### src/rtl/csa_acc_pkg.sv
// Shared types and constants for the CSA accumulate/resolve sequencer.
//   W      : datapath width, fixed by the csa_93 instance
//   CNT_W  : operand count width
//   CHUNK  : bits resolved per cycle in the final carry-propagate add
//   NCHUNK : number of resolve cycles (W/CHUNK)
//   CIW    : width of the resolve chunk index
package csa_acc_pkg;
  localparam int W      = 93;
  localparam int CNT_W  = 8;
  localparam int CHUNK  = 31;
  localparam int NCHUNK = W / CHUNK;
  localparam int CIW    = $clog2(NCHUNK);

  typedef enum logic [1:0] {IDLE, ACCUM, RESOLVE, DONE} state_t;
endpackage

### src/rtl/csa_acc_seq_if.sv
// Job control, operand stream and result stream of csa_acc_seq.
//   master : job/operand producer and result consumer
//   slave  : the sequencer
//   start/num_ops/abort : job control
//   op_valid/op_ready/op_data : operand stream
//   res_valid/res_ready/res_data : result stream
//   busy : sequencer not idle
interface csa_acc_seq_if;
  import csa_acc_pkg::*;

  logic             start;
  logic [CNT_W-1:0] num_ops;
  logic             abort;
  logic             op_valid;
  logic [W-1:0]     op_data;
  logic             op_ready;
  logic             res_valid;
  logic [W-1:0]     res_data;
  logic             res_ready;
  logic             busy;

  modport master (
    output start, num_ops, abort, op_valid, op_data, res_ready,
    input  op_ready, res_valid, res_data, busy
  );

  modport slave (
    input  start, num_ops, abort, op_valid, op_data, res_ready,
    output op_ready, res_valid, res_data, busy
  );
endinterface

### src/rtl/csa_93.sv
// 93-bit 3:2 carry-save adder.
//   a, b, c : addends
//   s       : bitwise sum
//   cy      : carry vector, already shifted left (bit 0 = 0); the carry
//             out of the top bit is dropped, giving mod 2^W behaviour.
module csa_93
  import csa_acc_pkg::*;
(
  input  logic [W-1:0] a,
  input  logic [W-1:0] b,
  input  logic [W-1:0] c,
  output logic [W-1:0] s,
  output logic [W-1:0] cy
);
  assign s  = a ^ b ^ c;
  assign cy = {(a[W-2:0] & b[W-2:0]) | (a[W-2:0] & c[W-2:0]) | (b[W-2:0] & c[W-2:0]), 1'b0};
endmodule

### src/rtl/csa_acc_seq.sv
// Accumulates a programmed number of operands in carry-save form (one per
// cycle), then resolves the redundant pair CHUNK bits per cycle and offers
// the binary sum (mod 2^W) on the result stream.
//   clk   : rising-edge clock
//   rst_n : asynchronous active-low reset
//   bus   : slave side of csa_acc_seq_if (job control, operands, result)
module csa_acc_seq
  import csa_acc_pkg::*;
(
  input logic          clk,
  input logic          rst_n,
  csa_acc_seq_if.slave bus
);
  state_t           state_q;
  logic [W-1:0]     s_q, c_q, res_q;
  logic [CNT_W-1:0] cnt_q;
  logic [CIW-1:0]   chunk_q;
  logic             cy_q;

  logic [W-1:0]     csa_s, csa_c;
  logic [CHUNK-1:0] s_chunk, c_chunk;
  logic [CHUNK:0]   rsum;

  csa_93 u_csa (.a(s_q), .b(c_q), .c(bus.op_data), .s(csa_s), .cy(csa_c));

  // Ripple one chunk of the redundant pair, carrying between cycles via cy_q.
  always_comb begin
    s_chunk = s_q[chunk_q*CHUNK +: CHUNK];
    c_chunk = c_q[chunk_q*CHUNK +: CHUNK];
    rsum    = {1'b0, s_chunk} + {1'b0, c_chunk} + {{CHUNK{1'b0}}, cy_q};
  end

  assign bus.op_ready  = (state_q == ACCUM);
  assign bus.res_valid = (state_q == DONE);
  assign bus.res_data  = res_q;
  assign bus.busy      = (state_q != IDLE);

  always_ff @(posedge clk or negedge rst_n) begin
    if (!rst_n) begin
      state_q <= IDLE;
      s_q     <= '0;
      c_q     <= '0;
      res_q   <= '0;
      cnt_q   <= '0;
      chunk_q <= '0;
      cy_q    <= 1'b0;
    end else if (bus.abort) begin
      // Flush wins over any handshake in the same cycle.
      state_q <= IDLE;
      s_q     <= '0;
      c_q     <= '0;
      res_q   <= '0;
    end else begin
      case (state_q)
        IDLE: if (bus.start) begin
          s_q     <= '0;
          c_q     <= '0;
          res_q   <= '0;
          chunk_q <= '0;
          cy_q    <= 1'b0;
          cnt_q   <= bus.num_ops;
          // An empty job skips straight to resolving a zero pair.
          state_q <= (bus.num_ops == '0) ? RESOLVE : ACCUM;
        end
        ACCUM: if (bus.op_valid) begin
          s_q   <= csa_s;
          c_q   <= csa_c;
          cnt_q <= cnt_q - 1'b1;
          if (cnt_q == CNT_W'(1)) begin
            state_q <= RESOLVE;
            chunk_q <= '0;
            cy_q    <= 1'b0;
          end
        end
        RESOLVE: begin
          res_q[chunk_q*CHUNK +: CHUNK] <= rsum[CHUNK-1:0];
          cy_q    <= rsum[CHUNK];
          chunk_q <= chunk_q + 1'b1;
          if (chunk_q == CIW'(NCHUNK-1)) state_q <= DONE;
        end
        DONE: if (bus.res_ready) state_q <= IDLE;
        default: state_q <= IDLE;
      endcase
    end
  end
endmodule

### src/flat_wrapper.sv
// flat-port wrapper written by rule: the top's interface ports become plain ports
module csa_acc_seq_flat import csa_acc_pkg::*;
  (clk, rst_n, bus_start, bus_num_ops, bus_abort, bus_op_valid, bus_op_data, bus_res_ready, bus_op_ready, bus_res_valid, bus_res_data, bus_busy);
  csa_acc_seq_if bus_i ();
  input logic clk;
  input logic rst_n;
  input wire logic [$bits(bus_i.start)-1:0] bus_start;
  input wire logic [$bits(bus_i.num_ops)-1:0] bus_num_ops;
  input wire logic [$bits(bus_i.abort)-1:0] bus_abort;
  input wire logic [$bits(bus_i.op_valid)-1:0] bus_op_valid;
  input wire logic [$bits(bus_i.op_data)-1:0] bus_op_data;
  input wire logic [$bits(bus_i.res_ready)-1:0] bus_res_ready;
  output wire logic [$bits(bus_i.op_ready)-1:0] bus_op_ready;
  output wire logic [$bits(bus_i.res_valid)-1:0] bus_res_valid;
  output wire logic [$bits(bus_i.res_data)-1:0] bus_res_data;
  output wire logic [$bits(bus_i.busy)-1:0] bus_busy;
  assign bus_i.start = bus_start;
  assign bus_i.num_ops = bus_num_ops;
  assign bus_i.abort = bus_abort;
  assign bus_i.op_valid = bus_op_valid;
  assign bus_i.op_data = bus_op_data;
  assign bus_i.res_ready = bus_res_ready;
  assign bus_op_ready = bus_i.op_ready;
  assign bus_res_valid = bus_i.res_valid;
  assign bus_res_data = bus_i.res_data;
  assign bus_busy = bus_i.busy;
  csa_acc_seq u_core (.clk(clk), .rst_n(rst_n), .bus(bus_i));
endmodule
### config.mk
export PLATFORM = asap7
export DESIGN_NAME = csa_acc_seq_flat
export DESIGN_NICKNAME = d
export VERILOG_FILES = /design/src/rtl/csa_acc_pkg.sv /design/src/rtl/csa_acc_seq_if.sv /design/src/rtl/csa_93.sv /design/src/rtl/csa_acc_seq.sv /design/src/flat_wrapper.sv
export SDC_FILE = /design/constraint.sdc
export NUM_CORES = 1
export LEC_CHECK = 0
export BUFFER_PORTS_ARGS = -buffer_cell BUFx2_ASAP7_75t_R
export CORE_ASPECT_RATIO = 1.4
export CORE_MARGIN = 1
export CORE_UTILIZATION = 45
export CORNER = BC
export DETAILED_ROUTE_END_ITERATION = 12
export PLACE_DENSITY = 0.68
export SETUP_SLACK_MARGIN = 50.0
export SLEW_MARGIN = 30
export SYNTH_ARGS = -nofsm -noshare
export SYNTH_HDL_FRONTEND = slang
export SYNTH_HIERARCHICAL = 1
export SYNTH_MINIMUM_KEEP_SIZE = 0
export SYNTH_SLANG_ARGS = --single-unit
### constraint.sdc
# times in ps, capacitances in fF
create_clock -name clk -period 410 [get_ports clk]
set_input_delay 20.5 -clock clk [delete_from_list [all_inputs] [get_ports clk]]
set_output_delay 20.5 -clock clk [all_outputs]
set_load 0.5 [all_outputs]
### asap7_excerpts/config.mk
# Excerpt of asap7/config.mk
# A value set with ?= is a default, which the design's own settings replace.
export DONT_USE_CELLS          = *x1p*_ASAP7* *xp*_ASAP7*
export DONT_USE_CELLS          += SDF* ICG*
export PLACE_DENSITY ?= 0.60
export MIN_ROUTING_LAYER       ?= M2
export MIN_CLK_ROUTING_LAYER   ?= M4
export MAX_ROUTING_LAYER       ?= M7
### asap7_excerpts/tech.lef
# Excerpt of asap7/lef/asap7_tech_1x_201209.lef
LAYER M2
  TYPE ROUTING ;
  DIRECTION HORIZONTAL ;
  WIDTH 0.018 ;
  PITCH 0.045 0.036 ;
END M2
LAYER M3
  TYPE ROUTING ;
  DIRECTION VERTICAL ;
  PITCH 0.036 ;
  WIDTH 0.018 ;
END M3
LAYER M4
  TYPE ROUTING ;
  DIRECTION HORIZONTAL ;
  PITCH 0.048 ;
  WIDTH 0.024 ;
END M4
LAYER M5
  TYPE ROUTING ;
  DIRECTION VERTICAL ;
  PITCH 0.048 ;
  WIDTH 0.024 ;
END M5
LAYER M6
  TYPE ROUTING ;
  DIRECTION HORIZONTAL ;
  PITCH 0.064 ;
  WIDTH 0.032 ;
END M6
LAYER M7
  TYPE ROUTING ;
  DIRECTION VERTICAL ;
  PITCH 0.064 ;
  WIDTH 0.032 ;
  TYPE ROUTING ;
  DIRECTION VERTICAL ;
END M7
# Excerpt of asap7/lef/asap7sc7p5t_28_R_1x_220121a.lef
SITE asap7sc7p5t
  CLASS CORE ;
  SIZE 0.054 BY 0.270 ;
END asap7sc7p5t
### asap7_excerpts/setRC.tcl
# Excerpt of asap7/setRC.tcl
# kohm/um and fF/um, for estimates until the routed wires are extracted.
set_layer_rc -layer M2 -resistance 4.62311E-02 -capacitance 1.84542E-01
set_layer_rc -layer M3 -resistance 3.63251E-02 -capacitance 1.53955E-01
set_layer_rc -layer M4 -resistance 2.03083E-02 -capacitance 1.89434E-01
set_layer_rc -layer M5 -resistance 1.93005E-02 -capacitance 1.71593E-01
set_layer_rc -layer M6 -resistance 1.18619E-02 -capacitance 1.76146E-01
set_layer_rc -layer M7 -resistance 1.25311E-02 -capacitance 1.47030E-01
set_wire_rc -signal -resistance 3.23151E-02 -capacitance 1.73323E-01
set_wire_rc -clock -resistance 5.13971E-02 -capacitance 1.44549E-01
### asap7_excerpts/cells.lib
/* Parts of the Liberty data used for synthesis and timing (excerpt, values as in the source).
   Cells: for some kinds of gate, the type with the most instances after synthesis of the first run.
   Some cells of the worst setup path after layout of the first run are included. Delay tables are
   given for some arcs of that path. Further tables are examples, with their first few index points
   only. All files have the units and conditions of the first. Everything else is left out. */
/* asap7/lib/NLDM/asap7sc7p5t_AO_RVT_FF_nldm_211120.lib.gz */
library (asap7sc7p5t_AO_RVT_FF_nldm_211120) {
  delay_model : table_lookup;
  capacitive_load_unit (1,ff);
  leakage_power_unit : "1pW";
  time_unit : "1ps";
  voltage_unit : "1V";
  nom_temperature : 0;
  nom_voltage : 0.77;
  operating_conditions (PVT_0P77V_0C) {
    process : 1;
    temperature : 0;
    voltage : 0.77;
  }
  power_lut_template (power_template_7x7_x1) {
    variable_1 : input_transition_time;
    variable_2 : total_output_net_capacitance;
  }
  cell (AO32x1_ASAP7_75t_R) {
    area : 0.11664;
    leakage_power () {
      value : 81.0493;
    }
    pin (Y) {
      direction : output;
      function : "(A1 * A2 * A3) + (B1 * B2)";
      max_capacitance : 46.08;
      internal_power () {
        related_pin : "B2";
        when : "(!A1 * !A2 * !A3 * B1)";
        rise_power (power_template_7x7_x1) {
          index_1 ("5, 10");
          index_2 ("0.72, 1.44");
          values ( \
            "0.130127, 0.134861", \
            "0.126424, 0.130827" \
          );
        }
      }
    }
    pin (A1) {
      direction : input;
      capacitance : 0.555933;
    }
    pin (A2) {
      direction : input;
      capacitance : 0.469737;
    }
    pin (A3) {
      direction : input;
      capacitance : 0.517448;
    }
    pin (B1) {
      direction : input;
      capacitance : 0.485909;
    }
    pin (B2) {
      direction : input;
      capacitance : 0.443089;
    }
  }
}
/* asap7/lib/NLDM/asap7sc7p5t_INVBUF_RVT_FF_nldm_220122.lib.gz */
library (asap7sc7p5t_INVBUF_RVT_FF_nldm_211120) {
  lu_table_template (delay_template_7x7_x1) {
    variable_1 : input_net_transition;
    variable_2 : total_output_net_capacitance;
  }
  cell (BUFx2_ASAP7_75t_R) {
    area : 0.0729;
    leakage_power () {
      value : 86.9786;
    }
    pin (Y) {
      direction : output;
      function : "A";
      max_capacitance : 92.16;
    }
    pin (A) {
      direction : input;
      capacitance : 0.577042;
    }
  }
  cell (INVx1_ASAP7_75t_R) {
    area : 0.04374;
    leakage_power () {
      value : 32.6162;
    }
    pin (Y) {
      direction : output;
      function : "!A";
      max_capacitance : 46.08;
    }
    pin (A) {
      direction : input;
      capacitance : 0.683716;
    }
  }
  cell (INVx3_ASAP7_75t_R) {
    area : 0.0729;
    pin (Y) {
      direction : output;
      function : "!A";
      max_capacitance : 92.16;
      timing () {
        related_pin : "A";
        timing_sense : negative_unate;
        timing_type : combinational;
        cell_fall (delay_template_7x7_x1) {
          index_1 ("5, 10, 20, 40, 80, 160, 320");
          index_2 ("1.44, 2.88, 5.76, 11.52, 23.04, 46.08, 92.16");
          values ( \
            "3.94595, 5.15738, 7.41293, 11.901, 20.8236, 38.685, 74.3975", \
            "4.88319, 6.47355, 8.99894, 13.435, 22.4194, 40.3153, 75.9561", \
            "6.05869, 8.23703, 11.5694, 16.7122, 25.6521, 43.4184, 79.0566", \
            "7.5174, 10.3766, 14.8628, 21.7159, 32.1808, 49.7489, 85.6011", \
            "9.16174, 12.9761, 18.9832, 28.1473, 41.9186, 62.8259, 98.5197", \
            "10.7417, 15.8353, 23.78, 36.1412, 54.7289, 82.2742, 124.39", \
            "11.5176, 18.3699, 29.0326, 45.4385, 70.5542, 107.662, 162.674" \
          );
        }
      }
    }
    pin (A) {
      direction : input;
      capacitance : 1.95945;
    }
  }
}
/* asap7/lib/NLDM/asap7sc7p5t_SIMPLE_RVT_FF_nldm_211120.lib.gz */
library (asap7sc7p5t_SIMPLE_RVT_FF_nldm_250407) {
  lu_table_template (delay_template_7x7) {
    variable_1 : input_net_transition;
    variable_2 : total_output_net_capacitance;
  }
  cell (FAx1_ASAP7_75t_R) {
    area : 0.20412;
    cell_leakage_power : 145.43;
    leakage_power () {
      value : 145.43;
    }
    pin (CON) {
      direction : output;
      function : "(!A * !B) + (!A * !CI) + (!B * !CI)";
      max_capacitance : 46.08;
    }
    pin (SN) {
      direction : output;
      function : "(A * B * !CI) + (A * !B * CI) + (!A * B * CI) + (!A * !B * !CI)";
      max_capacitance : 46.08;
    }
    pin (A) {
      direction : input;
      capacitance : 2.04328;
    }
    pin (B) {
      direction : input;
      capacitance : 2.24198;
    }
    pin (CI) {
      direction : input;
      capacitance : 1.65129;
    }
  }
  cell (NAND2x2_ASAP7_75t_R) {
    area : 0.1458;
    pin (Y) {
      direction : output;
      function : "(!A) + (!B)";
      max_capacitance : 92.16;
      timing () {
        related_pin : "B";
        timing_sense : negative_unate;
        timing_type : combinational;
        cell_rise (delay_template_7x7) {
          index_1 ("5, 10, 20, 40, 80, 160, 320");
          index_2 ("1.44, 2.88, 5.76, 11.52, 23.04, 46.08, 92.16");
          values ( \
            "6.34255, 8.44249, 12.4331, 20.1678, 35.4578, 65.9191, 126.773", \
            "7.92297, 10.0419, 14.0515, 21.8378, 37.182, 67.673, 128.519", \
            "10.1703, 12.9648, 17.418, 25.23, 40.6147, 71.1516, 132.055", \
            "13.4707, 17.103, 22.9483, 32.1045, 47.5638, 78.1597, 139.102", \
            "18.4065, 23.1983, 30.8732, 42.9056, 61.3501, 92.3147, 153.208", \
            "26.0384, 32.2279, 42.4121, 58.3301, 82.613, 119.963, 181.664", \
            "38.362, 46.5426, 59.8287, 80.7345, 113.105, 162.384, 237.035" \
          );
        }
      }
    }
    pin (A) {
      direction : input;
      capacitance : 2.09909;
    }
    pin (B) {
      direction : input;
      capacitance : 2.22176;
    }
  }
}
/* asap7/lib/NLDM/asap7sc7p5t_SEQ_RVT_FF_nldm_220123.lib */
library (asap7sc7p5t_SEQ_RVT_FF_nldm_220123) {
  power_lut_template (passive_power_template_7x1) {
    variable_1 : input_transition_time;
  }
  cell (DFFASRHQNx1_ASAP7_75t_R) {
    area : 0.37908;
    leakage_power () {
      value : 190.671;
    }
    pin (QN) {
      direction : output;
      function : "IQN";
      max_capacitance : 46.08;
    }
    pin (CLK) {
      direction : input;
      capacitance : 0.503152;
      internal_power () {
        when : "(!D * !RESETN * !SETN * !QN)";
        rise_power (passive_power_template_7x1) {
          index_1 ("5, 10, 20");
          values ( \
            "0.3345, 0.32966, 0.324972" \
          );
        }
      }
    }
    pin (D) {
      direction : input;
      capacitance : 0.623429;
    }
    pin (RESETN) {
      direction : input;
      capacitance : 0.802909;
    }
    pin (SETN) {
      direction : input;
      capacitance : 1.16446;
    }
    ff (IQN,IQNN) {
      clear : "!SETN";
      clocked_on : "CLK";
      next_state : "!D";
      preset : "!RESETN";
    }
  }
}
### Cells and area after synthesis of the first run, for the excerpt's cell types

Instances and area:

| library cell | count | total area (µm²) |
|---|---|---|
| INVx1 | 491 | 21.476 |
| DFFASRHQNx1 | 292 | 110.691 |
| AO32x1 | 193 | 22.512 |
| BUFx2 | 103 | 7.509 |
| FAx1 | 94 | 19.187 |
| other types (41) | 790 | 93.735 |
| all cells | 1963 | 275.110 |

### Cell delays on the worst setup path of the routed design of the first run

Extracted parasitics: loads include the wires, and delays are computed at the effective capacitance, not at the whole load.

| start of the path | value |
|---|---|
| path type | register to output |
| launch clock arrival | 67.0 ps |

Arc by arc:

| library cell | timing arc | edge in and out | input wire delay (ps) | slew at the input (ps) | fanout | output load (fF) | cell delay (ps) |
|---|---|---|---|---|---|---|---|
| DFFASRHQNx1 | CLK to QN | rise to rise | 0.0 | 14.2 | 11 | 10.18 | 70.0 |
| INVx1 | A to Y | rise to fall | 2.6 | 73.5 | 3 | 3.99 | 27.2 |
| NAND2x2 | B to Y | fall to rise | 0.4 | 37.1 | 13 | 12.39 | 31.7 |
| INVx3 | A to Y | rise to fall | 0.4 | 55.7 | 13 | 11.86 | 23.6 |
| BUFx6f | A to Y | fall to fall | 2.3 | 33.9 | 104 | 69.96 | 25.2 |
| BUFx2 | A to Y | fall to fall | 65.4 | 207.9 | 1 | 0.67 | 41.1 |

| end of the path | value |
|---|---|
| data arrival time | 356.8 ps |
| required time | 389.5 ps |
| path slack | 32.7 ps |

==> results.md, run 1 <==
* Status: finished, final reports clean
* Main synth FF type: DFFASRHQNx1
* Core area at 608 um^2
* CP Launch Type: flop
* Worst vdd rail ir drop at 5370 uV
* Initial Util at 45.3%
* CTS buffer count at 16
* Global-route wire length before repair at 10.3 mm
* Max stage delay cell, worst path: DFFASRHQNx1
* Final period util at 92.0%
* Diode count at 0
* I/O pin total at 203
* Net count reported at finish at 2852
* Routed vias at 21200
* Critical path capture point type: output pin
* Max_cap viols at 0
* Detailed-router iteration count before antenna repair at 4
* Setup WS pre-CTS at 14.4 ps
* Remaining DRCs at 0
* Number of synthesis warnings at 34
* Async S/R FF share, synth at 100%
* Later-pin clock latency in the skew report at 68 ps
* Most common cell after layout, fill and taps aside: INVx1
* Syn avg cell area at 0.140 um^2
* Final core occ at 55.2%
* Routed Antenna Nets at 0
* Chip width at 22.9 um
* Total gr overflow at 0
* FF+latch count, synth at 292
* Final hold vios at 0
* Crit-path max FO at 104
* Area Growth Syn to Fin at 22.0%
* Slew margin rel. at 33.0%
* Sink Count at 292
* Most frequent cells in the layout: INVx1, BUFx2, DFFASRHQNx1, TIEHIx1, AO32x1
* Largest net degree at the start of global routing at 105
* Row cnt at 108
* Ratio of cells with drive above 1 in the final layout at 32.6%
* Finished Cell Area at 336 um^2
* Chip height at 31.3 um
* Die ar. at 716 um^2
* Synth Instances at 1963
* Final worst slack at 32.7 ps
* Port buffer count at 202
* CTS Buffer Depth at 3
* H-tree depth at 1
* Dpl hpwl at 4.78 mm
* Yosys cell types at 46
* Root Buffer: BUFx8
* PwrDens at 14600 nW/um^2
* Pins Over Slew Limit at 0
* GR Util All Layers at 10.9%
* CP required at 390 ps
* DRT iter0 DRCs at 577
* Fmax at 2650 MHz
* Hold Path Class: in2reg
* Vias per inst at 7.38
* Sequential fraction of the synthesis area at 40.2%
* Tmin final at 377 ps
* CP Data Arrival Time at 357 ps
* CTS tree: built
* Post-DR wirelength/cell at 2.34 um
* RSZ-0062 raised after global routing: yes
* Crit Path Class: reg2out
* CP Cell Sequence: INVx1, NAND2x2, INVx3, BUFx6f, BUFx2
* Vias in the first global route at 19300
* Post-Synthesis Cell Area at 275 um^2
* Setup-failing EPs final at 0
* Placer Congestion at 0.578
* Worst clock skew at 6.55 ps
* Slowest cell delay on critical path at 70 ps
* Slew @ Worst Pin at 214 ps
* Setup TNS at 0 ps
* Final hold slack at 1.71 ps
* Placed cell areas at 302 um^2
* Routed wire length at 6.74 mm
* Leak pwr at 174 nW
* Clock slew at reported path FFs at 14 ps
==> state kept, by name (all words and copies together), names as in the netlist <==
name	cells
u_core/bus.res_data	93
u_core/c_q	93
u_core/s_q	93
u_core/cnt_q	8
u_core/chunk_q	2
u_core/state_q	2
u_core/cy_q	1
==> layout make-up <==
type	count	area [um^2]
Fill cell	3158	272
Tap cell	216	6.30
Clock buffer	21	5.73
Tie cell	293	12.8
Clock inverter	6	0.991
Multi-Input combinational cell	1053	135
Inverter	493	21.7
Sequential cell	292	111
Timing Repair Buffer	502	42.2
==> metrics by stage <==
step / power [mW] / instances
final: 4.90 / 2876
after global routing: 5.05 / 2876
after CTS: 4.69 / 2835
after detailed placement: 3.67 / 2573
after global placement: 3.64 / 2573
after floorplan: 3.36 / 2254
==> timing repair <==
item,4_1_cts,5_1_grt
resized for setup,31,28
endpoints found under the setup margin,55,56
cloned,3,9
endpoints found under the hold margin,312,11
pin swaps,30,41
hold buffers,205,4
setup buffers,27,25
==> synth_stat cells, types with 30 or more instances <==
library cell    n  area [um^2]
INVx1         491         21.5
OA21x2         30         3.06
OR2x2          30         2.62
OAI22x1        85         12.4
OR3x1          57         4.99
DFFASRHQNx1   292          111
AO32x1        193         22.5
NAND2x1        76         6.65
AO21x1         41         3.59
AND3x1         55         4.81
FAx1           94         19.2
AND2x2         73         6.39
OA211x2        38         4.43
BUFx2         103         7.51
==> where the power goes <==
part	internal [mW]	switching, mW	leakage (nW)
Clock	0.404	0.395	6.17
Sequential	0.762	0.0739	29.4
Combinational	1.50	1.77	139
Total	2.67	2.24	174
==> kinds of logic after synthesis <==
family / share of synthesized area [%]
adder cells (fa/ha/maj): 8.26
AND/OR/NAND/NOR: 11.5
AO/OA/AOI/OAI: 25.0
other: 0.0318
flip-flops: 40.2
buffers and inverters: 11.5
XOR/XNOR: 3.40
==> worst paths after layout <==
check                                          end  depth (start not counted)  slack (ps)                    from
max reg2reg                u_core/bus.res_data[51]                         14          37       u_core/chunk_q[0]
max                                   bus_op_ready                          5          33       u_core/state_q[0]
min                                 u_core/s_q[29]                          5           2         bus_op_data[29]
max in group asynchronous           u_core/c_q[59]                          8         263                   rst_n
min reg2reg                 u_core/bus.res_data[4]                          1          39  u_core/bus.res_data[4]
min in group asynchronous  u_core/bus.res_data[46]                          6           6                   rst_n
==> per-layer routing <==
metal | GRT usage, % | routed length (um) | vias up
M7 | 0 | 0 | -
M6 | 0 | 0 | 0
M5 | 1.88 | 161 | 0
M4 | 1.95 | 735 | 138
M3 | 23.2 | 3510 | 1607
M2 | 26.0 | 2340 | 11900
M1 | - | - | 7545
==> critical path: cells and delay by family (launching register included) <==
kind,cells,cell delay (ps)
buffers and inverters,4,117
DFF,1,70
and+or+nand+nor,1,32
No activity file was read; power rests on OpenSTA's default activity.
==> run 2, diff against run 1 <==
CORE_ASPECT_RATIO = 1.25   (was 1.4)
==> results.md, run 2 (synthesis results as in run 1) <==
* Failing checks: negative hold slack
* M4 usage at 1.86% (was 1.95%)
* Die ar. at 715 um^2 (was 716 um^2)
* Net count reported at finish at 2844 (was 2852)
* Hold Path Class: in2async (was in2reg)
* Routed wire length at 6.74 mm (about the same)
* Worst clock skew at 9.33 ps (was 6.55 ps)
* Global-route wire length before repair at 10.2 mm (was 10.3 mm)
* Tmin final at 375 ps (was 377 ps)
* Most frequent cells in the layout: INVx1, BUFx2, DFFASRHQNx1, TIEHIx1, AO32x1 (unchanged)
* M3 Usage GRT at 22.6% (was 23.2%)
* Chip width at 24.1 um (was 22.9 um)
* Crit Path Class: reg2reg (was reg2out)
* Clock slew at reported path FFs at 19 ps (was 14 ps)
* CTS tree: built (unchanged)
* Vias per inst at 7.45 (was 7.38)
* Dpl hpwl at 4.87 mm (was 4.78 mm)
* GRT M2 Usage at 26.6% (was 26.0%)
* PwrDens at 14500 nW/um^2 (was 14600 nW/um^2)
* Vias in the first global route at 19200 (was 19300)
* DRT iter0 DRCs at 648 (was 577)
* Root Buffer: BUFx8 (unchanged)
* Post-DR wirelength/cell at 2.36 um (was 2.34 um)
* Placed cell areas at 302 um^2 (about the same)
* Sink Count at 292 (unchanged)
* Detailed-router iteration count before antenna repair at 4 (unchanged)
* Pins Over Slew Limit at 0 (unchanged)
* Setup TNS at 0 ps (unchanged)
* Routed Antenna Nets at 0 (unchanged)
* I/O pin total at 203 (unchanged)
* GR Util All Layers at 10.8% (was 10.9%)
* Port buffer count at 202 (unchanged)
* Remaining DRCs at 0 (unchanged)
* Ratio of cells with drive above 1 in the final layout at 31.7% (was 32.6%)
* Placer Congestion at 0.562 (was 0.578)
* Initial Util at 45.2% (was 45.3%)
* RSZ-0062 raised after global routing: yes (unchanged)
* Crit-path max FO at 31 (was 104)
* Final hold vios at 6 (was 0)
* Later-pin clock latency in the skew report at 70 ps (was 68 ps)
* CP required at 459 ps (was 390 ps)
* CP Data Arrival Time at 424 ps (was 357 ps)
* H-tree depth at 1 (unchanged)
* Routed vias at 21300 (was 21200)
* Status: complete, but fails checks (was finished, final reports clean)
* Largest net degree at the start of global routing at 72 (was 105)
* Max_cap viols at 0 (unchanged)
* Slew @ Worst Pin at 253 ps (was 214 ps)
* CP Launch Type: flop (unchanged)
* Leak pwr at 169 nW (was 174 nW)
* Chip height at 29.6 um (was 31.3 um)
* Critical path capture point type: flop (was output pin)
* Worst vdd rail ir drop at 8000 uV (was 5370 uV)
* Most common cell after layout, fill and taps aside: INVx1 (unchanged)
* Setup-failing EPs final at 0 (unchanged)
* Finished Cell Area at 331 um^2 (was 336 um^2)
* Core area at 608 um^2 (about the same)
* Final core occ at 54.4% (was 55.2%)
* Tot Pwr at 4.79 mW (was 4.90 mW)
* Slew margin rel. at 20.9% (was 33.0%)
* Area Growth Syn to Fin at 20.3% (was 22.0%)
* Final hold slack at -4.13 ps (was 1.71 ps)
* Final period util at 91.4% (was 92.0%)
* Total gr overflow at 0 (unchanged)
* Fmax at 2670 MHz (was 2650 MHz)
* Row cnt at 102 (was 108)
* CTS buffer count at 17 (was 16)
* CTS Buffer Depth at 3 (unchanged)
* Diode count at 0 (unchanged)
* Most Used Layer, Global Route: M2 (unchanged)
## run 2: layout make-up
type	count	area, um^2
fillers	3114	277
clock inverters	8	1.55
inverters	493	21.7
repair buffers	492	38.8
flip-flops and latches	292	111
multi-input cells	1054	134
tie cells	293	12.8
well taps	204	5.95
clock buffers	20	5.55
## run 2: layer usage
layer | routed length (um) | vias to the layer above | part of all wire [%]
M6 | 0 | 0 | 0
M4 | 807 | 126 | 12
M2 | 2360 | 12000 | 35
M1 | - | 7530 | -
M5 | 148 | 0 | 2.2
M3 | 3430 | 1651 | 51
M7 | 0 | - | 0
## run 2: what timing repair did
action	in CTS	in global routing
cloned	2	9
endpoints found under the setup margin	43	59
setup buffers	8	24
pin swaps	4	29
hold buffers	215	0
gates resized for setup	11	18
endpoints found under the hold margin	246	0
## run 2: path summary, 6_finish.rpt
path,slack [ps],cells after the start,to,from
min,-4,4,u_core/s_q[91],rst_n
min in group clk,3,5,u_core/c_q[60],bus_op_data[59]
max,35,13,u_core/bus.res_data[82],u_core/chunk_q[0]
max in group asynchronous,333,4,u_core/c_q[79],rst_n
max reg2reg,35,13,u_core/bus.res_data[82],u_core/chunk_q[0]
min reg2reg,39,1,u_core/bus.res_data[69],u_core/bus.res_data[69]
## run 2: worst max-delay path, stage by stage (launching register included)
cell	delay [ps]
DFFASRHQNx1	40
BUFx3	19
BUFx10	22
BUFx12f	25
AND2x2	17
AO211x2	21
AO221x1	29
AND2x2	20
OR4x1	31
OR3x1	26
OA211x2	27
OA211x2	25
XNOR2x1	21
OAI22x1	12
## run 2: metrics by stage
stage | hold slack, ps | setup WS (ps) | cells
floorplan | 3.60 | 3.81 | 2254
global placement | 25.6 | 39.8 | 2570
detailed placement | 24.7 | 33.6 | 2570
CTS | 0.280 | 41.3 | 2823
global route | 0.176 | 33.0 | 2856
finish | -4.13 | 35.4 | 2856
## run 2: power by group
group | switching, mW | internal (mW) | total (mW)
Clock | 0.417 | 0.401 | 0.819
Sequential | 0.0723 | 0.762 | 0.835
Combinational | 1.75 | 1.39 | 3.14
==> run 3, diff against run 2 <==
BUFFER_PORTS_ARGS = not set   (was -buffer_cell BUFx2_ASAP7_75t_R)
DONT_BUFFER_PORTS = 1   (was not set)
PLACE_DENSITY = not set   (was 0.68)
==> results.md, run 3 (synthesis results as in run 1) <==
* Largest net degree at the start of global routing at 139 (was 72)
* Remaining DRCs at 0 (unchanged)
* Worst clock skew at 6.79 ps (was 9.33 ps)
* Critical R2R Launch: u_core/chunk_q[0] (unchanged)
* Chip height at 29.6 um (unchanged)
* Final period util at 92.7% (was 91.4%)
* Max stage delay cell, worst path: DFFASRHQNx1 (unchanged)
* GR Util All Layers at 11.1% (was 10.8%)
* Slew margin rel. at -3.70% (was 20.9%)
* Clock power share at 16.2% (was 17.1%)
* Worst vdd rail ir drop at 7960 uV (was 8000 uV)
* Most frequent cells in the layout: BUFx2, INVx1, DFFASRHQNx1, TIEHIx1, AO32x1 (was INVx1, BUFx2, DFFASRHQNx1, TIEHIx1, AO32x1)
* Routed vias at 21600 (was 21300)
* CP Data Arrival Time at 431 ps (was 424 ps)
* Clock slew at reported path FFs at 17 ps (was 19 ps)
* RSZ-0062 raised after global routing: yes (unchanged)
* CP required at 460 ps (was 459 ps)
* Routed wire length at 6.86 mm (was 6.74 mm)
* I/O pin total at 203 (unchanged)
* Ratio of cells with drive above 1 in the final layout at 34.3% (was 31.7%)
* CTS buffer count at 17 (unchanged)
* Status: complete, but fails checks (unchanged)
* Later-pin clock latency in the skew report at 68 ps (was 70 ps)
* Vias per inst at 7.37 (was 7.45)
* CTS tree: built (unchanged)
* Cells on Worst Hold Path at 5
* Max_cap viols at 0 (unchanged)
* Inst Count DP at 2361 (was 2570)
* Final hold slack at 0.900 ps (was -4.13 ps)
* Part of the power in registers at 16.8% (was 17.4%)
* Bufs and invs on worst path at 3 (unchanged)
* R2R depth at 12 (was 13)
* Startpoint of the worst hold path: bus_op_data[45]
* Crit Path Class: reg2reg (unchanged)
* Leak pwr at 175 nW (was 169 nW)
* Failing checks: max-slew violations (was negative hold slack)
* Global-route wire length before repair at 10.5 mm (was 10.2 mm)
* Pins Over Slew Limit at 30 (was 0)
* Switching share of power at 45.6% (was 46.8%)
* Die ar. at 715 um^2 (unchanged)
* Final hold vios at 0 (was 6)
* FF+latch area at 111 um^2 (unchanged)
* Hold path endpoint: u_core/c_q[46]
* DRT iter0 DRCs at 628 (was 648)
* Diode count at 0 (unchanged)
* Finished Cell Area at 340 um^2 (was 331 um^2)
* Core area at 608 um^2 (unchanged)
* Setup TNS at 0 ps (unchanged)
* H-tree depth at 1 (unchanged)
* Internal at 2.71 mW (was 2.55 mW)
* Cell family with the largest share of critical-path delay: compound AO/OA/AOI/OAI gates (unchanged)
* Slew @ Worst Pin at 332 ps (was 253 ps)
* Multi-input logic area at 135 um^2 (was 134 um^2)
* Total gr overflow at 0 (unchanged)
* Dpl hpwl at 4.71 mm (was 4.87 mm)
* Critical path capture point type: flop (unchanged)
* Port buffer count at 0 (was 202)
* Placed cell areas at 288 um^2 (was 302 um^2)
* Area Growth Syn to Fin at 23.6% (was 20.3%)
* Net count reported at finish at 2920 (was 2844)
* Row cnt at 102 (unchanged)
* Critical R2R Capture: u_core/bus.res_data[58] (was u_core/bus.res_data[82])
* Sink Count at 292 (unchanged)
* Slowest cell delay on critical path at 44 ps (was 40 ps)
* Routed Antenna Nets at 0 (unchanged)
* Switching power total at 2.26 mW (was 2.24 mW)
* Chip width at 24.1 um (unchanged)
* Crit-path max FO at 53 (was 31)
* Tmin final at 380 ps (was 375 ps)
* Hold Path Class: in2reg (was in2async)
* CTS Buffer Depth at 3 (unchanged)
* FF-to-FF setup slack at 30 ps (was 35 ps)
* Fmax at 2630 MHz (was 2670 MHz)
* Initial Util at 45.2% (unchanged)
* CP Launch Type: flop (unchanged)
* Setup-failing EPs final at 0 (unchanged)
* Crit path from: u_core/chunk_q[0] (unchanged)
* CP Cell Sequence: BUFx3, INVx4, BUFx16f, OR3x1, OA211x2, OA22x2, AND2x2, OR5x1, AO21x2, AO31x2, XNOR2x1, OAI22x1 (was BUFx3, BUFx10, BUFx12f, AND2x2, AO211x2, AO221x1, AND2x2, OR4x1, OR3x1, OA211x2, OA211x2, XNOR2x1, OAI22x1)
* Placer Congestion at 0.573 (was 0.562)
* Root Buffer: BUFx8 (unchanged)
* Tot Pwr at 4.97 mW (was 4.79 mW)
* Fillers at 3220 (was 3114)
* Vias in the first global route at 19600 (was 19200)
* Post-DR wirelength/cell at 2.34 um (was 2.36 um)
* Comb power frac at 67.0% (was 65.5%)
* Detailed-router iteration count before antenna repair at 4 (unchanged)
* Finished Layout Cells at 2933 (was 2856)
* PwrDens at 14600 nW/um^2 (was 14500 nW/um^2)
-- run 3: power groups by stage --
stage	Clock [mW]	Sequential, mW	Combinational (mW)
detailed placement	0	0.861	2.77
floorplan	0	0.837	2.53
global placement	0	0.859	2.75
CTS	0.815	0.837	3.11
global route	0.843	0.841	3.45
finish	0.805	0.837	3.33
-- run 3: tightest hold or removal path: cells and delay by family --
kind | cells | cell delay, ps
adder cells (fa/ha/maj) | 1 | 12
AO/OA/AOI/OAI | 1 | 16
buffers and inverters | 3 | 32
-- run 3: through the flow --
step | util (%) | setup WS, ps
2_1_floorplan | - | 3.81
3_3_place_gp | 47.3 | 21.9
4_1_cts | 54.8 | 38.9
5_1_grt | 55.9 | 25.5
6_report | 55.9 | 29.7
3_5_place_dp | 47.4 | 15.7
-- run 3: final cells by class --
type,count,area share (%)
multi-input combinational,1052,39.6
inverter,493,6.37
sequential,292,32.6
clock buffer,23,1.68
clock inverter,6,0.326
tap,204,1.75
tie,293,3.77
timing repair buffer,570,13.9
-- run 3: worst max-delay path by stage --
stage / end / slack (ps) / depth (start not counted)
CTS: u_core/bus.res_data[51] / 39 / 14
finish: u_core/bus.res_data[58] / 30 / 12
global route: u_core/bus.res_data[51] / 26 / 14
floorplan: u_core/bus.res_data[24] / 4 / 18
detailed placement: u_core/bus.res_data[51] / 16 / 11
global placement: u_core/bus.res_data[51] / 22 / 11
-- run 3: timing repair --
item | CTS | global route
hold buffers | 484 | 4
endpoints found under the hold margin | 359 | 4
pin swaps | 27 | 55
setup buffers | 17 | 27
gates cloned | 2 | 6
endpoints found under the setup margin | 55 | 54
-- run 3: routing by layer --
layer  global-route usage, %  vias up  wire length [um]
M2                      27.9    12300              2540
M6                         0        0                 0
M4                      1.88      114               711
M5                      1.74        0               134
M7                         0        -                 0
M1                         -     7682                 -
M3                      22.9     1554              3470
